The PDK used here is ASAP7 with modified .lib files: the timing, capacitance and power values were changed, while the .lef, .gds and wire RC files are unchanged. All results below are for the modified .lib, and differ from what the original PDK gives.

$ cat src/rtl/mem_store_queue.sv
// Store queue between execute and memory: buffers stores, builds lane-shifted beats with byte masks,
// splits word-crossing stores into two aligned beats and flags stores that must be dropped.
module mem_store_queue #(
  parameter int DATA_W           = 32,
  parameter int ADDR_W           = 32,
  parameter int DEPTH            = 4,
  parameter int SPLIT_MISALIGNED = 1,
  parameter int DMEM_SEL_BIT     = 28,
  parameter int IMEM_SEL_BIT     = 29
) (
  input  logic                clk,
  input  logic                rst,
  input  logic                req_valid,
  output logic                req_ready,
  input  logic [2:0]          req_funct3,
  input  logic [ADDR_W-1:0]   req_addr,
  input  logic [DATA_W-1:0]   req_data,
  output logic                mem_valid,
  input  logic                mem_ready,
  output logic [ADDR_W-1:0]   mem_addr,
  output logic [DATA_W-1:0]   mem_wdata,
  output logic [DATA_W/8-1:0] mem_wmask,
  output logic                mem_dmem_we,
  output logic                mem_imem_we,
  output logic                err_valid,
  output logic [1:0]          err_code,
  output logic                empty
);

  localparam int BYTES = DATA_W / 8;
  localparam int OFF_W = $clog2(BYTES);
  localparam int PTR_W = $clog2(DEPTH);
  localparam int CNT_W = PTR_W + 1;

  typedef enum logic [1:0] {IDLE, ISSUE0, ISSUE1} state_t;

  logic [2:0]        fifo_f3_q   [DEPTH];
  logic [ADDR_W-1:0] fifo_addr_q [DEPTH];
  logic [DATA_W-1:0] fifo_data_q [DEPTH];

  logic [PTR_W-1:0]  wr_ptr_q, wr_ptr_d, rd_ptr_q, rd_ptr_d;
  logic [CNT_W-1:0]  count_q, count_d;
  state_t            state_q, state_d;
  logic              mem_valid_q, mem_valid_d;
  logic [ADDR_W-1:0] mem_addr_q, mem_addr_d, b1_addr_q, b1_addr_d;
  logic [DATA_W-1:0] mem_wdata_q, mem_wdata_d, b1_wdata_q, b1_wdata_d;
  logic [BYTES-1:0]  mem_wmask_q, mem_wmask_d, b1_wmask_q, b1_wmask_d;
  logic              split_q, split_d;
  logic              err_valid_q, err_valid_d;
  logic [1:0]        err_code_q, err_code_d;

  logic [2:0]          head_f3;
  logic [ADDR_W-1:0]   head_addr, beat0_addr, beat1_addr;
  logic [DATA_W-1:0]   head_data, data_masked;
  logic [BYTES-1:0]    size_mask;
  logic [OFF_W-1:0]    off;
  logic [2*BYTES-1:0]  full_mask;
  logic [2*DATA_W-1:0] full_data;
  logic                legal, split, push, pop, load_head, last_done;
  logic [1:0]          drop_code;

  assign req_ready = (count_q != CNT_W'(DEPTH));
  assign push      = req_valid && req_ready;

  // Decode the FIFO head into its two candidate beats and its drop reason (00 = issue it).
  always_comb begin
    head_f3   = fifo_f3_q[rd_ptr_q];
    head_addr = fifo_addr_q[rd_ptr_q];
    head_data = fifo_data_q[rd_ptr_q];
    size_mask = '0;
    legal     = 1'b1;
    case (head_f3)
      3'b000:  size_mask[0]   = 1'b1;
      3'b001:  size_mask[1:0] = 2'b11;
      3'b010:  size_mask[3:0] = 4'hF;
      3'b011:  if (DATA_W == 64) size_mask = '1; else legal = 1'b0;
      default: legal = 1'b0;
    endcase
    data_masked = '0;
    for (int b = 0; b < BYTES; b++)
      data_masked[8*b +: 8] = size_mask[b] ? head_data[8*b +: 8] : 8'h00;
    off        = head_addr[OFF_W-1:0];
    full_mask  = {{BYTES{1'b0}}, size_mask} << off;
    full_data  = {{DATA_W{1'b0}}, data_masked} << {off, 3'b000};
    beat0_addr = {head_addr[ADDR_W-1:OFF_W], {OFF_W{1'b0}}};
    beat1_addr = beat0_addr + ADDR_W'(BYTES);
    split      = |full_mask[2*BYTES-1:BYTES];
    if (!legal)
      drop_code = 2'b01;
    else if (split && (SPLIT_MISALIGNED == 0))
      drop_code = 2'b10;
    else if (!beat0_addr[DMEM_SEL_BIT] && !beat0_addr[IMEM_SEL_BIT])
      drop_code = 2'b11;
    else
      drop_code = 2'b00;
  end

  // Next-state logic: the last handshake of a store may immediately load the next head.
  always_comb begin
    state_d     = state_q;
    mem_valid_d = mem_valid_q;
    mem_addr_d  = mem_addr_q;
    mem_wdata_d = mem_wdata_q;
    mem_wmask_d = mem_wmask_q;
    b1_addr_d   = b1_addr_q;
    b1_wdata_d  = b1_wdata_q;
    b1_wmask_d  = b1_wmask_q;
    split_d     = split_q;
    err_valid_d = 1'b0;
    err_code_d  = err_code_q;
    load_head   = 1'b0;
    last_done   = 1'b0;
    case (state_q)
      IDLE:    load_head = (count_q != '0);
      ISSUE0:  if (mem_ready) begin
                 if (split_q) begin
                   mem_addr_d  = b1_addr_q;
                   mem_wdata_d = b1_wdata_q;
                   mem_wmask_d = b1_wmask_q;
                   state_d     = ISSUE1;
                 end else begin
                   last_done = 1'b1;
                 end
               end
      ISSUE1:  last_done = mem_ready;
      default: state_d = IDLE;
    endcase
    if (last_done) begin
      if (count_q != '0) begin
        load_head = 1'b1;
      end else begin
        state_d     = IDLE;
        mem_valid_d = 1'b0;
      end
    end
    if (load_head) begin
      if (drop_code != 2'b00) begin
        err_valid_d = 1'b1;
        err_code_d  = drop_code;
        state_d     = IDLE;
        mem_valid_d = 1'b0;
      end else begin
        mem_addr_d  = beat0_addr;
        mem_wdata_d = full_data[DATA_W-1:0];
        mem_wmask_d = full_mask[BYTES-1:0];
        b1_addr_d   = beat1_addr;
        b1_wdata_d  = full_data[2*DATA_W-1:DATA_W];
        b1_wmask_d  = full_mask[2*BYTES-1:BYTES];
        split_d     = split;
        mem_valid_d = 1'b1;
        state_d     = ISSUE0;
      end
    end
    pop      = load_head;
    wr_ptr_d = push ? wr_ptr_q + 1'b1 : wr_ptr_q;
    rd_ptr_d = pop ? rd_ptr_q + 1'b1 : rd_ptr_q;
    count_d  = count_q + CNT_W'(push) - CNT_W'(pop);
  end

  always_ff @(posedge clk) begin
    if (push) begin
      fifo_f3_q[wr_ptr_q]   <= req_funct3;
      fifo_addr_q[wr_ptr_q] <= req_addr;
      fifo_data_q[wr_ptr_q] <= req_data;
    end
  end

  always_ff @(posedge clk or posedge rst) begin
    if (rst) begin
      state_q     <= IDLE;
      wr_ptr_q    <= '0;
      rd_ptr_q    <= '0;
      count_q     <= '0;
      mem_valid_q <= 1'b0;
      mem_addr_q  <= '0;
      mem_wdata_q <= '0;
      mem_wmask_q <= '0;
      b1_addr_q   <= '0;
      b1_wdata_q  <= '0;
      b1_wmask_q  <= '0;
      split_q     <= 1'b0;
      err_valid_q <= 1'b0;
      err_code_q  <= 2'b00;
    end else begin
      state_q     <= state_d;
      wr_ptr_q    <= wr_ptr_d;
      rd_ptr_q    <= rd_ptr_d;
      count_q     <= count_d;
      mem_valid_q <= mem_valid_d;
      mem_addr_q  <= mem_addr_d;
      mem_wdata_q <= mem_wdata_d;
      mem_wmask_q <= mem_wmask_d;
      b1_addr_q   <= b1_addr_d;
      b1_wdata_q  <= b1_wdata_d;
      b1_wmask_q  <= b1_wmask_d;
      split_q     <= split_d;
      err_valid_q <= err_valid_d;
      err_code_q  <= err_code_d;
    end
  end

  assign mem_valid   = mem_valid_q;
  assign mem_addr    = mem_addr_q;
  assign mem_wdata   = mem_wdata_q;
  assign mem_wmask   = mem_wmask_q;
  assign mem_dmem_we = mem_addr_q[DMEM_SEL_BIT];
  assign mem_imem_we = mem_addr_q[IMEM_SEL_BIT];
  assign err_valid   = err_valid_q;
  assign err_code    = err_code_q;
  assign empty       = (count_q == '0) && (state_q == IDLE);

endmodule
$ cat config.mk
export PLATFORM = asap7
export DESIGN_NAME = mem_store_queue
export DESIGN_NICKNAME = d
export VERILOG_FILES = /design/src/rtl/mem_store_queue.sv
export SDC_FILE = /design/constraint.sdc
export NUM_CORES = 1
export LEC_CHECK = 0
export BUFFER_PORTS_ARGS = -buffer_cell BUFx2_ASAP7_75t_R
export CORE_MARGIN = 1
export CORE_UTILIZATION = 61
export CORNER = WC
export CTS_CLUSTER_DIAMETER = 50
export CTS_CLUSTER_SIZE = 40
export DETAILED_ROUTE_END_ITERATION = 16
export GPL_ROUTABILITY_DRIVEN = 0
export PLACE_DENSITY_LB_ADDON = 0.1
export SYNTH_ARGS = -nofsm -noshare
export SYNTH_HDL_FRONTEND = slang
export SYNTH_SLANG_ARGS = --single-unit
export WC_NLDM_LIB_FILES = /design/modified/asap7sc7p5t_AO_RVT_SS_nldm_211120.lib /design/modified/asap7sc7p5t_INVBUF_RVT_SS_nldm_220122.lib /design/modified/asap7sc7p5t_OA_RVT_SS_nldm_211120.lib /design/modified/asap7sc7p5t_SIMPLE_RVT_SS_nldm_211120.lib /design/modified/asap7sc7p5t_SEQ_RVT_SS_nldm_220123.lib
$ cat constraint.sdc
# times in ps, capacitances in fF
create_clock -name clk -period 760 [get_ports clk]
set_input_delay 152 -clock clk [delete_from_list [all_inputs] [get_ports clk]]
set_output_delay 152 -clock clk [all_outputs]
set_load 2 [all_outputs]
$ cat asap7_excerpts/config.mk
# Some lines of asap7/config.mk
# The design's config.mk overrides what is set with ?=.
export DONT_USE_CELLS          = *x1p*_ASAP7* *xp*_ASAP7*
export DONT_USE_CELLS          += SDF* ICG*
export PLACE_DENSITY ?= 0.60
export MIN_ROUTING_LAYER       ?= M2
export MIN_CLK_ROUTING_LAYER   ?= M4
export MAX_ROUTING_LAYER       ?= M7
$ cat asap7_excerpts/tech.lef
# Some lines of asap7/lef/asap7_tech_1x_201209.lef
LAYER M1
  TYPE ROUTING ;
  DIRECTION VERTICAL ;
  PITCH 0.036 ;
  WIDTH 0.018 ;
END M1
LAYER M2
  TYPE ROUTING ;
  DIRECTION HORIZONTAL ;
  WIDTH 0.018 ;
  PITCH 0.045 0.036 ;
END M2
LAYER M3
  TYPE ROUTING ;
  DIRECTION VERTICAL ;
  PITCH 0.036 ;
  WIDTH 0.018 ;
END M3
LAYER M4
  TYPE ROUTING ;
  DIRECTION HORIZONTAL ;
  PITCH 0.048 ;
  WIDTH 0.024 ;
END M4
LAYER M5
  TYPE ROUTING ;
  DIRECTION VERTICAL ;
  PITCH 0.048 ;
  WIDTH 0.024 ;
END M5
LAYER M6
  TYPE ROUTING ;
  DIRECTION HORIZONTAL ;
  PITCH 0.064 ;
  WIDTH 0.032 ;
END M6
LAYER M7
  TYPE ROUTING ;
  DIRECTION VERTICAL ;
  PITCH 0.064 ;
  WIDTH 0.032 ;
  TYPE ROUTING ;
  DIRECTION VERTICAL ;
END M7
# Some lines of asap7/lef/asap7sc7p5t_28_R_1x_220121a.lef
SITE asap7sc7p5t
  CLASS CORE ;
  SIZE 0.054 BY 0.270 ;
END asap7sc7p5t
$ cat asap7_excerpts/setRC.tcl
# Some lines of asap7/setRC.tcl
# kohm/um and fF/um, for estimates until the routed wires are extracted.
set_layer_rc -layer M2 -resistance 4.62311E-02 -capacitance 1.84542E-01
set_layer_rc -layer M3 -resistance 3.63251E-02 -capacitance 1.53955E-01
set_layer_rc -layer M4 -resistance 2.03083E-02 -capacitance 1.89434E-01
set_layer_rc -layer M5 -resistance 1.93005E-02 -capacitance 1.71593E-01
set_layer_rc -layer M6 -resistance 1.18619E-02 -capacitance 1.76146E-01
set_layer_rc -layer M7 -resistance 1.25311E-02 -capacitance 1.47030E-01
set_wire_rc -signal -resistance 3.23151E-02 -capacitance 1.73323E-01
set_wire_rc -clock -resistance 5.13971E-02 -capacitance 1.44549E-01
$ cat asap7_excerpts/modified/cells.lib
/* modified .lib: these are not the original PDK's values */
/* Excerpt of the modified library that the flow read. It holds, for a selection of cell families,
   the type with the most instances after synthesis of run 1. Some cells of the worst setup path
   after synthesis of run 1 are included. Delay tables are given for some arcs of that path, cut to
   the rows and columns near its slews and loads. Where several tables fit an arc's edges, the
   slowest sets its delay; tables that set no delay on this path are left out. Further tables are
   examples, with their first few index points only. All files have the units and conditions of the
   first. Everything else is left out. */
/* /design/modified/asap7sc7p5t_AO_RVT_SS_nldm_211120.lib (modified) */
library (asap7sc7p5t_AO_RVT_SS_nldm_211120) {
  delay_model : table_lookup;
  capacitive_load_unit (1,ff);
  leakage_power_unit : "1pW";
  time_unit : "1ps";
  voltage_unit : "1V";
  nom_voltage : 0.63;
  lu_table_template (delay_template_7x7_x1) {
    variable_1 : input_net_transition;
    variable_2 : total_output_net_capacitance;
  }
  power_lut_template (power_template_7x7_x1) {
    variable_1 : input_transition_time;
    variable_2 : total_output_net_capacitance;
  }
  cell (AO21x1_ASAP7_75t_R) {
    area : 0.08748;
    leakage_power () {
      value : 1324.32;
    }
    pin (Y) {
      direction : output;
      function : "(A1 * A2) + (B)";
      timing () {
        related_pin : "A1";
        timing_sense : positive_unate;
        timing_type : combinational;
        cell_rise (delay_template_7x7_x1) {
          index_1 ("5, 10, 20");
          index_2 ("0.72, 1.44, 2.88");
          values ( \
            "19.1337, 23.2052, 30.7066", \
            "20.1128, 24.1868, 31.687", \
            "22.0066, 26.054, 33.5567" \
          );
        }
      }
      internal_power () {
        related_pin : "B";
        when : "(!A1 * !A2)";
        rise_power (power_template_7x7_x1) {
          index_1 ("5, 10");
          index_2 ("0.72, 1.44, 2.88");
          values ( \
            "0.0842187, 0.0869815, 0.0890929", \
            "0.0817792, 0.0846489, 0.0869598" \
          );
        }
      }
    }
    pin (A1) {
      direction : input;
      capacitance : 0.360154;
    }
    pin (A2) {
      direction : input;
      capacitance : 0.369776;
    }
    pin (B) {
      direction : input;
      capacitance : 0.370399;
    }
  }
}
/* /design/modified/asap7sc7p5t_INVBUF_RVT_SS_nldm_220122.lib (modified) */
library (asap7sc7p5t_INVBUF_RVT_SS_nldm_211120) {
  lu_table_template (delay_template_7x7_x1) {
    variable_1 : input_net_transition;
    variable_2 : total_output_net_capacitance;
  }
  power_lut_template (power_template_7x7_x1) {
    variable_1 : input_transition_time;
    variable_2 : total_output_net_capacitance;
  }
  cell (BUFx2_ASAP7_75t_R) {
    area : 0.0729;
    leakage_power () {
      value : 1074.96;
    }
    pin (Y) {
      direction : output;
      function : "A";
      timing () {
        related_pin : "A";
        timing_sense : positive_unate;
        timing_type : combinational;
        cell_fall (delay_template_7x7_x1) {
          index_1 ("5, 10, 20");
          index_2 ("1.44, 2.88");
          values ( \
            "17.4448, 20.3725", \
            "18.4856, 21.4039", \
            "20.7638, 23.6924" \
          );
        }
      }
      internal_power () {
        related_pin : "A";
        rise_power (power_template_7x7_x1) {
          index_1 ("5, 10");
          index_2 ("1.44, 2.88, 5.76");
          values ( \
            "0.125979, 0.131717, 0.136208", \
            "0.124238, 0.129783, 0.134322" \
          );
        }
      }
    }
    pin (A) {
      direction : input;
      capacitance : 0.450785;
    }
  }
  cell (INVx1_ASAP7_75t_R) {
    area : 0.04374;
    leakage_power () {
      value : 353.579;
    }
    pin (Y) {
      direction : output;
      function : "!A";
      timing () {
        related_pin : "A";
        timing_sense : negative_unate;
        timing_type : combinational;
        cell_rise (delay_template_7x7_x1) {
          index_1 ("5, 10, 20");
          index_2 ("0.72, 1.44");
          values ( \
            "8.54499, 12.576", \
            "10.0667, 14.1256", \
            "13.0806, 17.2248" \
          );
        }
      }
    }
    pin (A) {
      direction : input;
      capacitance : 0.584554;
    }
  }
}
/* /design/modified/asap7sc7p5t_OA_RVT_SS_nldm_211120.lib (modified) */
library (asap7sc7p5t_OA_RVT_SS_nldm_211120) {
  lu_table_template (delay_template_7x7_x1) {
    variable_1 : input_net_transition;
    variable_2 : total_output_net_capacitance;
  }
  cell (OA211x2_ASAP7_75t_R) {
    area : 0.11664;
    leakage_power () {
      value : 1908.01;
    }
    pin (Y) {
      direction : output;
      function : "(A1 * B * C) + (A2 * B * C)";
      timing () {
        related_pin : "A1";
        timing_sense : positive_unate;
        timing_type : combinational;
        cell_rise (delay_template_7x7_x1) {
          index_1 ("5, 10, 20");
          index_2 ("1.44, 2.88, 5.76");
          values ( \
            "24.9704, 29.2765, 36.4847", \
            "25.8861, 30.1817, 37.3986", \
            "27.8406, 32.1487, 39.353" \
          );
        }
      }
    }
    pin (A1) {
      direction : input;
      capacitance : 0.457043;
    }
    pin (A2) {
      direction : input;
      capacitance : 0.486217;
    }
    pin (B) {
      direction : input;
      capacitance : 0.368591;
    }
    pin (C) {
      direction : input;
      capacitance : 0.378908;
    }
  }
}
/* /design/modified/asap7sc7p5t_SIMPLE_RVT_SS_nldm_211120.lib (modified) */
library (asap7sc7p5t_SIMPLE_RVT_SS_nldm_211120) {
  lu_table_template (delay_template_7x7_x1) {
    variable_1 : input_net_transition;
    variable_2 : total_output_net_capacitance;
  }
  cell (AND2x2_ASAP7_75t_R) {
    area : 0.08748;
    leakage_power () {
      value : 1626.09;
    }
    pin (Y) {
      direction : output;
      function : "(A * B)";
    }
    pin (A) {
      direction : input;
      capacitance : 0.357997;
    }
    pin (B) {
      direction : input;
      capacitance : 0.39231;
    }
  }
  cell (AND3x1_ASAP7_75t_R) {
    area : 0.08748;
    pin (Y) {
      direction : output;
      function : "(A * B * C)";
      timing () {
        related_pin : "C";
        timing_sense : positive_unate;
        timing_type : combinational;
        cell_rise (delay_template_7x7_x1) {
          index_1 ("5, 10, 20");
          index_2 ("0.72, 1.44");
          values ( \
            "19.4752, 22.8376", \
            "20.1667, 23.5282", \
            "21.3513, 24.6972" \
          );
        }
      }
    }
    pin (A) {
      direction : input;
      capacitance : 0.438934;
    }
    pin (B) {
      direction : input;
      capacitance : 0.408906;
    }
    pin (C) {
      direction : input;
      capacitance : 0.408274;
    }
  }
  cell (FAx1_ASAP7_75t_R) {
    area : 0.20412;
    leakage_power () {
      value : 2241.77;
    }
    pin (CON) {
      direction : output;
      function : "(!A * !B) + (!A * !CI) + (!B * !CI)";
      timing () {
        related_pin : "CI";
        timing_sense : negative_unate;
        timing_type : combinational;
        when : "(!A * B)";
        cell_rise (delay_template_7x7_x1) {
          index_1 ("5, 10, 20");
          index_2 ("0.72, 1.44");
          values ( \
            "16.4914, 22.0485", \
            "17.2929, 22.9078", \
            "18.8876, 24.5066" \
          );
        }
      }
    }
    pin (SN) {
      direction : output;
      function : "(A * B * !CI) + (A * !B * CI) + (!A * B * CI) + (!A * !B * !CI)";
    }
    pin (A) {
      direction : input;
      capacitance : 1.61416;
    }
    pin (B) {
      direction : input;
      capacitance : 1.76618;
    }
    pin (CI) {
      direction : input;
      capacitance : 1.34026;
    }
  }
  cell (NAND2x1_ASAP7_75t_R) {
    area : 0.08748;
    leakage_power () {
      value : 928.109;
    }
    pin (Y) {
      direction : output;
      function : "(!A) + (!B)";
      timing () {
        related_pin : "A";
        timing_sense : negative_unate;
        timing_type : combinational;
        cell_rise (delay_template_7x7_x1) {
          index_1 ("5, 10");
          index_2 ("0.72, 1.44, 2.88");
          values ( \
            "9.20868, 12.1286, 17.8455", \
            "10.2202, 13.1652, 18.9058" \
          );
        }
      }
    }
    pin (A) {
      direction : input;
      capacitance : 0.860156;
    }
    pin (B) {
      direction : input;
      capacitance : 0.859733;
    }
  }
  cell (NOR2x1_ASAP7_75t_R) {
    area : 0.08748;
    leakage_power () {
      value : 730.366;
    }
    pin (Y) {
      direction : output;
      function : "(!A * !B)";
      timing () {
        related_pin : "A";
        timing_sense : negative_unate;
        timing_type : combinational;
        cell_rise (delay_template_7x7_x1) {
          index_1 ("10, 20");
          index_2 ("2.88, 5.76");
          values ( \
            "15.9289, 25.8303", \
            "17.5038, 27.4092" \
          );
        }
        cell_fall (delay_template_7x7_x1) {
          index_1 ("10, 20, 40");
          index_2 ("0.72, 1.44, 2.88");
          values ( \
            "7.41031, 9.40723, 13.266", \
            "9.39913, 11.4037, 15.2569", \
            "12.7757, 15.3062, 19.4185" \
          );
        }
      }
    }
    pin (A) {
      direction : input;
      capacitance : 0.705154;
    }
    pin (B) {
      direction : input;
      capacitance : 0.716741;
    }
  }
  cell (OR2x2_ASAP7_75t_R) {
    area : 0.08748;
    leakage_power () {
      value : 974.927;
    }
    pin (Y) {
      direction : output;
      function : "(A) + (B)";
      timing () {
        related_pin : "B";
        timing_sense : positive_unate;
        timing_type : combinational;
        cell_fall (delay_template_7x7_x1) {
          index_1 ("10, 20, 40");
          index_2 ("1.44, 2.88");
          values ( \
            "20.5039, 23.4804", \
            "22.1131, 25.0966", \
            "25.6706, 28.6306" \
          );
        }
      }
    }
    pin (A) {
      direction : input;
      capacitance : 0.41627;
    }
    pin (B) {
      direction : input;
      capacitance : 0.428402;
    }
  }
  cell (TIEHIx1_ASAP7_75t_R) {
    area : 0.04374;
    leakage_power () {
      value : 0.767394;
    }
    pin (H) {
      direction : output;
      function : "1";
    }
  }
  cell (XNOR2x2_ASAP7_75t_R) {
    area : 0.16038;
    leakage_power () {
      value : 1508.78;
    }
    pin (Y) {
      direction : output;
      function : "(A * B) + (!A * !B)";
      timing () {
        related_pin : "B";
        timing_sense : negative_unate;
        timing_type : combinational;
        when : "!A";
        cell_rise (delay_template_7x7_x1) {
          index_1 ("10, 20");
          index_2 ("1.44, 2.88");
          values ( \
            "38.9985, 43.6598", \
            "41.635, 46.2892" \
          );
        }
      }
    }
    pin (A) {
      direction : input;
      capacitance : 0.920235;
    }
    pin (B) {
      direction : input;
      capacitance : 0.875967;
    }
  }
}
/* /design/modified/asap7sc7p5t_SEQ_RVT_SS_nldm_220123.lib (modified) */
library (asap7sc7p5t_SEQ_RVT_SS_nldm_220123) {
  lu_table_template (delay_template_7x7) {
    variable_1 : input_net_transition;
    variable_2 : total_output_net_capacitance;
  }
  power_lut_template (passive_power_template_7x1) {
    variable_1 : input_transition_time;
  }
  cell (DFFHQNx1_ASAP7_75t_R) {
    area : 0.2916;
    leakage_power () {
      value : 1794.5;
    }
    pin (QN) {
      direction : output;
      function : "IQN";
      timing () {
        related_pin : "CLK";
        timing_sense : non_unate;
        timing_type : rising_edge;
        cell_rise (delay_template_7x7) {
          index_1 ("5, 10, 20");
          index_2 ("0.72, 1.44, 2.88");
          values ( \
            "60.6263, 67.3505, 78.3612", \
            "62.2164, 68.9361, 79.952", \
            "65.455, 72.1704, 83.1821" \
          );
        }
      }
    }
    pin (CLK) {
      direction : input;
      capacitance : 0.410907;
      internal_power () {
        when : "(!D * !QN)";
        fall_power (passive_power_template_7x1) {
          index_1 ("5, 10, 20");
          values ( \
            "0.397146, 0.395295, 0.39169" \
          );
        }
      }
    }
    pin (D) {
      direction : input;
      capacitance : 0.482748;
    }
    ff (IQN,IQNN) {
      clocked_on : "CLK";
      next_state : "!D";
    }
  }
}
(results with the modified .lib)
=== The excerpt's cells in the synthesized netlist of run 1 ===
{| class="wikitable"
|+ Cells by type
! cell !! number !! area (um^2)
|-
| BUFx2 || 453 || 33.024
|-
| AO21x1 || 377 || 32.980
|-
| NOR2x1 || 305 || 26.681
|-
| DFFHQNx1 || 268 || 78.149
|-
| INVx1 || 194 || 8.486
|-
| NAND2x1 || 151 || 13.209
|-
| OA211x2 || 121 || 14.113
|-
| OR2x2 || 71 || 6.211
|-
| AND2x2 || 53 || 4.636
|-
| AND3x1 || 33 || 2.887
|-
| XNOR2x2 || 11 || 1.764
|-
| FAx1 || 1 || 0.204
|-
| TIEHIx1 || 1 || 0.044
|-
| types not in the excerpt (31) || 427 || 91.358
|-
| all cells || 2466 || 313.747
|}

=== Cell delays on the worst setup path before layout of run 1 ===
No wires, ideal clock.

* Kind: in2reg
* Arrival at the input port: 152.0 ps

{| class="wikitable"
|+ Arcs
! cell !! arc !! edge in and out !! slew at the input (ps) !! load capacitance (fF) !! cell delay (ps)
|-
| AND3x1 || C -> Y || rise -> rise || 0.0 || 0.68 || 18.6
|-
| NOR2x1 || A -> Y || rise -> fall || 11.8 || 1.12 || 8.9
|-
| NOR2x1 || A -> Y || fall -> rise || 10.4 || 4.30 || 20.9
|-
| XNOR2x2 || A -> Y || rise -> fall || 36.1 || 1.22 || 53.5
|-
| OR2x2 || B -> Y || fall -> fall || 15.9 || 0.45 || 19.4
|-
| BUFx2 || A -> Y || fall -> fall || 7.4 || 1.34 || 17.7
|-
| FAx1 || CI -> CON || fall -> rise || 9.1 || 0.88 || 18.4
|-
| XNOR2x2 || B -> Y || rise -> fall || 35.4 || 0.79 || 51.2
|-
| XNOR2x2 || B -> Y || fall -> rise || 14.1 || 0.49 || 37.0
|}

* Data arrival time: 397.6 ps
* Data required time: 730.3 ps
* Slack: 332.8 ps

(results with the modified .lib)
==> results.yml, run 1 <==
global_routing:
  grt_pass1_wl_mm: 8.860
  track_usage_pct: 11.09
  overflow: 0
  grt_max_degree: 157
  grt_pass1_vias: 16210
clocking:
  ctsResizeCount: 0
  clk_path_buf_depth: 3
  numClockSinks: 406
  cts_buffers: 14
  hold_buffers: 0
  insertion_delay_ps: 75
  cts_tree: "built"
  htreeDepth: 1
  cts-root-buf: "BUFx8"
  clk_pin_slew_worst_paths_ps: 22
  post-cts-setup-buffers: 0
floorplanning:
  die_area_um2: 609.1
  start_util_pct: 61.88
  core_area_um2: 507.0
  die_h_um: 24.68
  rows: 83
  num_io_pins: 147
  die_w_um: 24.68
worst_setup_path:
  end_kind: "register"
  crit_fanout: 156
  arrival_ps: 615
  required_ps: 806
  crit_path_start_kind: "register"
  path_class: "register to register"
yosys:
  ys_seq_area_share_pct: 41.58
  synthArstFlopShare_pct: 33.99
  netlist_area_um2: 313.7
  yosysUniqueCellTypes: 44
  synth_warnings: 1
  avgSynthCellArea_um2: 0.1272
  synth_ff_type: "DFFHQNx1"
  syn-instance-count: 2466
  synth_seq_cells: 406
finish:
  antenna_cells: 0
  drive_above_1_share_pct: 22.92
  design_area_um2: 303.5
  seqCellArea_um2: 130.5
  multi_input_area_um2: 135.0
  nFillCells: 2708
  most-common-layout-cells: "377 x AO21x1, 305 x NOR2x1, 268 x DFFHQNx1"
  final_common_cell: "AO21x1"
  final_nets: 2344
  area_growth_pct: -3.262
sta:
  period_share_pct: 74.93
  finalSetupViolCount: 0
  hold_viol: 0
  fmax_mhz: 1756
  tns_ps: 0
  fin_crit_ps: 569.5
  slew_headroom_pct: 19.96
  drv_slew: 0
  grt_setup_unrepaired: "no"
  fin_skew_ps: 10.52
  worst_pin_slew_ps: 256.1
route:
  wl_per_cell_um: 2.332
  drt-total-wl_mm: 5.698
  drc: 0
  dr_total_vias: 18550
  drt_first_pass_iters: 4
  drtIter0Drc: 397
  ant_nets: 0
  routed-wl-m4_um: 553
  viasPerCell: 7.591
  wl_m3_mm: 2.472
  wl_m2_mm: 2.533
placed_design:
  numPortBuffers: 146
  place_area_um2: 298.2
  hpwl_mm: 3.842
worst_hold_path:
  worst_hold_path_type: "register to register"
power:
  ir_worst_vdd_mv: 4.046
  p_leak_nw: 1961
  p_per_area_mw_per_mm2: 9337
run:
  maxCapViolCount: 0
run_status:
  status: "completed"
==> cell usage after synthesis (all sizes together), types with 2 or more instances <==
cell type | instances | area share (%)
AO222 | 16 | 0.89
AND2 | 54 | 1.5
AO21 | 377 | 11
AND4 | 11 | 0.36
AO31 | 4 | 0.30
DFFHQN | 268 | 25
INV | 196 | 2.8
NAND2 | 151 | 4.2
NOR2 | 305 | 8.5
OA21 | 15 | 0.49
OR3 | 6 | 0.17
AO221 | 9 | 0.42
AOI21 | 12 | 0.45
NAND3 | 3 | 0.15
OAI21 | 34 | 1.3
OA211 | 121 | 4.5
AOI211 | 13 | 0.72
AO32 | 23 | 0.86
XOR2 | 9 | 0.47
OAI22 | 8 | 0.37
AO211 | 22 | 1.6
OA222 | 6 | 0.33
AND3 | 33 | 0.92
OR2 | 71 | 2.0
AND5 | 5 | 0.19
XNOR2 | 11 | 0.56
OR4 | 2 | 0.065
BUF | 517 | 13
AOI22 | 19 | 0.88
DFFASRHQN | 138 | 17
OA22 | 2 | 0.093
==> critical path: stages, from the launching register on <==
cell         delay, ps
DFFASRHQNx1         89
BUFx6f              79
BUFx3               97
OA211x2             47
OA222x2             42
AND3x1              41
AND3x1              54
XOR2x2              40
AO21x1              20
==> cell families after synthesis <==
family	count (synthesis)	share of synthesized area (%)
DFF	406	41.58
xor gates and xnor gates	20	1.036
adders and majority gates	1	0.06506
AOI/OAI and AO/OA	683	23.82
other	1	0.01394
buffers and inverters	713	15.38
and+or+nand+nor	642	18.10
==> where the power goes <==
group / switching (mW) / total (mW) / internal, mW
Combinational: 0.768 / 1.63 / 0.858
Sequential: 0.145 / 0.964 / 0.819
Clock: 0.145 / 0.242 / 0.0971
Total: 1.06 / 2.83 / 1.77
==> metal layers <==
metal / up-vias / global-route usage, % / share of wire [%]
M1: 7244 / - / -
M2: 10190 / 30.93 / 44
M3: 1006 / 19.93 / 43
M4: 104 / 2.024 / 9.7
M5: 2 / 1.866 / 2.4
M6: 0 / 0 / 0
M7: - / 0 / 0
==> final cells by class <==
type | instances | area share [%]
Sequential cell | 406 | 42.98
Clock inverter | 1 | 0.1825
Multi-Input combinational cell | 1346 | 44.48
Inverter | 196 | 2.858
Clock buffer | 20 | 1.561
Tap cell | 166 | 1.595
Tie cell | 138 | 1.989
Timing Repair Buffer | 170 | 4.352
==> state kept, by name (all words and copies together) (netlist names), 3 cells and up <==
| register | count |
|---|---|
| b1_wdata_q | 24 |
| mem_wdata | 32 |
| count_q | 3 |
| b1_addr_q | 30 |
| mem_wmask | 4 |
| fifo_data_q | 128 |
| mem_addr | 32 |
| fifo_addr_q | 128 |
| fifo_f3_q | 12 |
==> worst paths after layout <==
kind / depth (start not counted) / to / slack [ps] / from
max: 8 / b1_addr_q[21] / 191 / rd_ptr_q[1]
min: 1 / b1_wmask_q[2] / 66 / b1_wmask_q[2]
max reg2reg: 8 / b1_addr_q[21] / 191 / rd_ptr_q[1]
min reg2reg: 1 / b1_wmask_q[2] / 66 / b1_wmask_q[2]
max in group asynchronous: 3 / mem_wdata[28] / 589 / rst
min in group asynchronous: 3 / mem_addr[26] / 95 / rst
==> through the flow <==
stage	utilization, %	std cells	worst slack, ps	total power [mW]	hold slack (ps)
3_3_place_gp	58.81	2422	207.9	2.580	67.60
5_1_grt	59.86	2443	168.0	2.950	68.59
3_5_place_dp	58.81	2422	197.3	2.595	66.82
4_1_cts	59.86	2443	194.3	2.833	67.14
2_1_floorplan	-	2603	96.55	2.686	64.46
6_report	59.86	2443	190.5	2.834	66.47
Power figures use the tool's default switching activity.
==> inputs of run 2 (changes only) <==
--- a/config.mk
+++ b/config.mk
@@ -7,7 +7,7 @@
 export LEC_CHECK = 0
 export BUFFER_PORTS_ARGS = -buffer_cell BUFx2_ASAP7_75t_R
 export CORE_MARGIN = 1
-export CORE_UTILIZATION = 61
+export CORE_UTILIZATION = 56
 export CORNER = WC
 export CTS_CLUSTER_DIAMETER = 50
 export CTS_CLUSTER_SIZE = 40
==> constraint.sdc (replaced) <==
# times in ps, capacitances in fF
create_clock -name clk -period 470 [get_ports clk]
set_input_delay 94 -clock clk [delete_from_list [all_inputs] [get_ports clk]]
set_output_delay 94 -clock clk [all_outputs]
set_load 2 [all_outputs]
(results with the modified .lib)
==> run 2 against run 1 <==
Effect of this change:
- total power up 62%
- routed wire length up 4.0%
- clock-buffer cell count unchanged
- sequential power up 62%
- hold slack worse by 28 ps
- via count up 1.5%
- sequential cell count unchanged
- final area up 0.71%
- cell count up 1.0%
- clock skew up 2.3 ps
- critical path type unchanged
- critical endpoint unchanged
==> results.yml, run 2 (synthesis gave the netlist of run 1 again) <==
placed_design:
  place_ws_ps: 57.12
  place_area_um2: 300.4
  numPortBuffers: 146
  placed_cells: 2447
  hpwl_mm: 4.159
sta:
  holdWs_ps: 38.93
  period_share_pct: 90.58
  drv_slew: 0
  finalSetupViolCount: 0
  fin_crit_ps: 425.7
  worst_pin_slew_ps: 164.4
  hold_viol: 0
  fin_skew_ps: 12.83
  fmax_mhz: 2349
  grt_setup_unrepaired: "no"
  setup_ws_ps: 44.26
  slew_headroom_pct: 48.63
  tns_ps: 0
finish:
  most-common-layout-cells: "377 x AO21x1, 305 x NOR2x1, 268 x DFFHQNx1"
  antenna_cells: 0
  nFillCells: 2974
  top_regs: "fifo_addr_q (128), fifo_data_q (128)"
  drive_above_1_share_pct: 23.50
  area_growth_pct: -2.579
  design_area_um2: 305.7
  post-route-util_pct: 55.14
  final_common_cell: "AO21x1"
  final-instance-count-excl-fill: 2468
  final_nets: 2361
clocking:
  htreeDepth: 1
  hold_buffers: 0
  cts-root-buf: "BUFx8"
  ctsResizeCount: 0
  numClockSinks: 406
  insertion_delay_ps: 77
  cts_tree: "built"
  clk_path_buf_depth: 3
  clk_pin_slew_worst_paths_ps: 24
  cts_buffers: 14
  post-cts-setup-buffers: 0
floorplanning:
  die_area_um2: 658.9
  start_util_pct: 56.60
  rows: 87
  die_h_um: 25.67
  core_area_um2: 554.3
  num_io_pins: 147
  die_w_um: 25.67
global_routing:
  grt_pass1_wl_mm: 9.103
  grt_pass1_vias: 16560
  grt_max_degree: 83
  track_usage_pct: 10.49
  overflow: 0
route:
  drt-total-wl_mm: 5.926
  drc: 0
  drtIter0Drc: 500
  dr_total_vias: 18820
  ant_nets: 0
  wl_per_cell_um: 2.401
  drt_first_pass_iters: 4
  viasPerCell: 7.627
worst_hold_path:
  worst_hold_path_type: "input port to asynchronous set/reset pin"
worst_setup_path:
  required_ps: 515
  end_kind: "register"
  path_class: "register to register"
  crit_fanout: 28
  rr_worst_depth: 9
  r2r_start: "rd_ptr_q[1]"
  rr_endpoint: "b1_addr_q[21]"
  critPathLaunch: "rd_ptr_q[1]"
  worst-r2r-setup-slack_ps: 44
  crit_path_start_kind: "register"
  arrival_ps: 471
run:
  maxCapViolCount: 0
power:
  p_leak_nw: 1983
  power.total_mw: 4.598
  ir_worst_vdd_mv: 6.071
  p_per_area_mw_per_mm2: 15040
run_status:
  status: "completed"
-- run 2: final cells by class --
class	count	area (um^2)	share of cell area [%]
repair buffers	187	15.10	4.942
clock buffers	20	4.739	1.550
flip-flops and latches	406	130.5	42.68
tie cells	138	6.036	1.975
inverters	196	8.690	2.843
clock inverters	1	0.5540	0.1813
well taps	174	5.074	1.660
multi-input cells	1346	135.0	44.17
-- run 2: worst max-delay path by stage --
stage | cells past startpoint | to
3_3_place_gp | 9 | b1_addr_q[21]
2_1_floorplan | 10 | count_q[2]
4_1_cts | 9 | b1_addr_q[21]
6_report | 9 | b1_addr_q[21]
5_1_grt | 10 | mem_wmask[3]
3_5_place_dp | 9 | b1_addr_q[21]
-- run 2: critical path: stages (launching register included) --
cell and delay [ps]:
DFFASRHQNx1 92, BUFx3 28, BUFx3 32, NAND2x1 17, OA211x2 27, OA222x2 38, AND3x1 37, AND3x1 54
XOR2x2 40, AO21x1 20
-- run 2: metal layers --
layer / global-route usage (%) / wire length [um]
M2: 28.56 / 2635
M3: 18.53 / 2529
M4: 2.467 / 575
M5: 2.243 / 183
M6: 0 / 2
M7: 0 / 0
-- run 2: report_power, final --
group | internal, mW | leakage, nW | total, mW | switching [mW]
registers | 1.32 | 637 | 1.56 | 0.237
logic | 1.40 | 1290 | 2.65 | 1.25
clock network | 0.157 | 60.2 | 0.391 | 0.234
total | 2.87 | 1980 | 4.60 | 1.72
==> inputs of run 3 (changes only) <==
--- a/config.mk
+++ b/config.mk
@@ -5,13 +5,13 @@
 export SDC_FILE = /design/constraint.sdc
 export NUM_CORES = 1
 export LEC_CHECK = 0
-export BUFFER_PORTS_ARGS = -buffer_cell BUFx2_ASAP7_75t_R
 export CORE_MARGIN = 1
-export CORE_UTILIZATION = 56
+export CORE_UTILIZATION = 58
 export CORNER = WC
 export CTS_CLUSTER_DIAMETER = 50
 export CTS_CLUSTER_SIZE = 40
 export DETAILED_ROUTE_END_ITERATION = 16
+export DONT_BUFFER_PORTS = 1
 export GPL_ROUTABILITY_DRIVEN = 0
 export PLACE_DENSITY_LB_ADDON = 0.1
 export SYNTH_ARGS = -nofsm -noshare
(results with the modified .lib)
==> run 3 against run 2 <==
Effect of this change:
- hold slack got worse by 19 ps
- utilization rose by 0.21 points
- non-clock buffer count decreased by 147
- global-route usage is 0.27 points higher
- final area is 3.5% lower
- clock skew is 3.9 ps lower
- critical path depth fell by 1
- via count down 3.2%
- die area shrank 3.2%
- cell count decreased by 6.1%
- sequential cell count unchanged
- critical path type unchanged
- largest cell class unchanged
==> results.yml, run 3 (synthesis gave the netlist of run 1 again) <==
run_status:
  status: "completed"
placed_design:
  hpwl_mm: 4.050
  numPortBuffers: 0
sta:
  fmax_mhz: 2241
  tns_ps: 0
  drv_slew: 0
  grt_setup_unrepaired: "no"
  fin_skew_ps: 8.943
  slew_headroom_pct: 32.66
  worst_pin_slew_ps: 215.5
  hold_viol: 0
  finalSetupViolCount: 0
  period_share_pct: 94.95
  fin_crit_ps: 446.3
finish:
  area_growth_pct: -5.981
  most-common-layout-cells: "377 x AO21x1, 305 x NOR2x1, 268 x DFFHQNx1"
  nFillCells: 2765
  drive_above_1_share_pct: 18.26
  antenna_cells: 0
  top_regs: "fifo_addr_q (128), fifo_data_q (128)"
  final_nets: 2214
  final_common_cell: "AO21x1"
route:
  wl_per_cell_um: 2.538
  drt_first_pass_iters: 4
  drc: 0
  drt-total-wl_mm: 5.880
  drtIter0Drc: 540
  viasPerCell: 7.867
  dr_total_vias: 18230
  ant_nets: 0
floorplanning:
  core_area_um2: 532.9
  die_w_um: 25.26
  die_h_um: 25.26
  rows: 85
  num_io_pins: 147
  start_util_pct: 58.88
  die_area_um2: 638.0
clocking:
  cts_buffers: 14
  numClockSinks: 406
  clk_pin_slew_worst_paths_ps: 28
  cts-root-buf: "BUFx8"
  post-cts-setup-buffers: 0
  htreeDepth: 1
  clk_path_buf_depth: 3
  ctsResizeCount: 0
  cts_tree: "built"
  hold_buffers: 0
  insertion_delay_ps: 74
worst_setup_path:
  crit_path_start_kind: "register"
  required_ps: 512
  arrival_ps: 489
  crit_fanout: 59
  path_class: "register to register"
  end_kind: "register"
worst_hold_path:
  worst_hold_path_type: "input port to register"
global_routing:
  grt_max_degree: 85
  grt_pass1_wl_mm: 8.924
  track_usage_pct: 10.76
  grt_pass1_vias: 15970
  overflow: 0
run:
  maxCapViolCount: 0
==> run 3: metal layers <==
metal  vias up  GRT usage, %  wire [um]
M7           -             0          0
M5           2         2.376        208
M3        1000         18.86       2474
M1        6986             -          -
M2       10140         28.95       2579
M4         102         3.071        614
M6           0             0          2
==> run 3: final timing paths <==
path	depth (start not counted)	to	start	slack, ps
setup / recovery	8	b1_addr_q[21]	rd_ptr_q[1]	24
hold / removal	1	fifo_data_q[0][5]	req_data[5]	19
setup reg to reg	8	b1_addr_q[21]	rd_ptr_q[1]	24
hold reg to reg	1	mem_wdata[5]	mem_wdata[5]	67
max in group asynchronous	2	mem_wdata[29]	rst	310
min in group asynchronous	1	mem_addr[19]	rst	37
==> run 3: cell type report <==
| class | instances | area (um^2) | area share [%] |
|---|---|---|---|
| clock buffer | 20 | 4.739 | 1.606 |
| clock inverter | 1 | 0.5540 | 0.1878 |
| inverter | 196 | 8.690 | 2.946 |
| multi-input combinational | 1346 | 135.0 | 45.76 |
| sequential | 406 | 130.5 | 44.23 |
| tap | 170 | 4.957 | 1.681 |
| tie | 138 | 6.036 | 2.046 |
| timing repair buffer | 40 | 4.549 | 1.542 |
==> run 3: worst max-delay path, cell delays in order (launching register included) <==
cell and delay (ps):
DFFASRHQNx1 109, BUFx6f 36, AND2x2 32, AO211x2 29, AOI22x1 34, AND3x1 32
AND3x1 50, XOR2x2 40, AO21x1 21
==> run 3: metrics by stage <==
step	hold slack, ps	cells	area (um^2)	util [%]	setup WS, ps
finish	19.47	2317	295.0	55.35	23.75
CTS	19.30	2317	295.0	55.35	35.51
global route	13.42	2317	295.0	55.35	19.07
floorplan	64.46	2603	319.8	-	84.67
global placement	67.61	2296	289.7	54.36	46.67
detailed placement	67.80	2296	289.7	54.36	38.26
Power of run 3 is left out: the tool's default activity adds up to more than one toggle a clock period on the data nets, which glitch-free logic cannot reach.
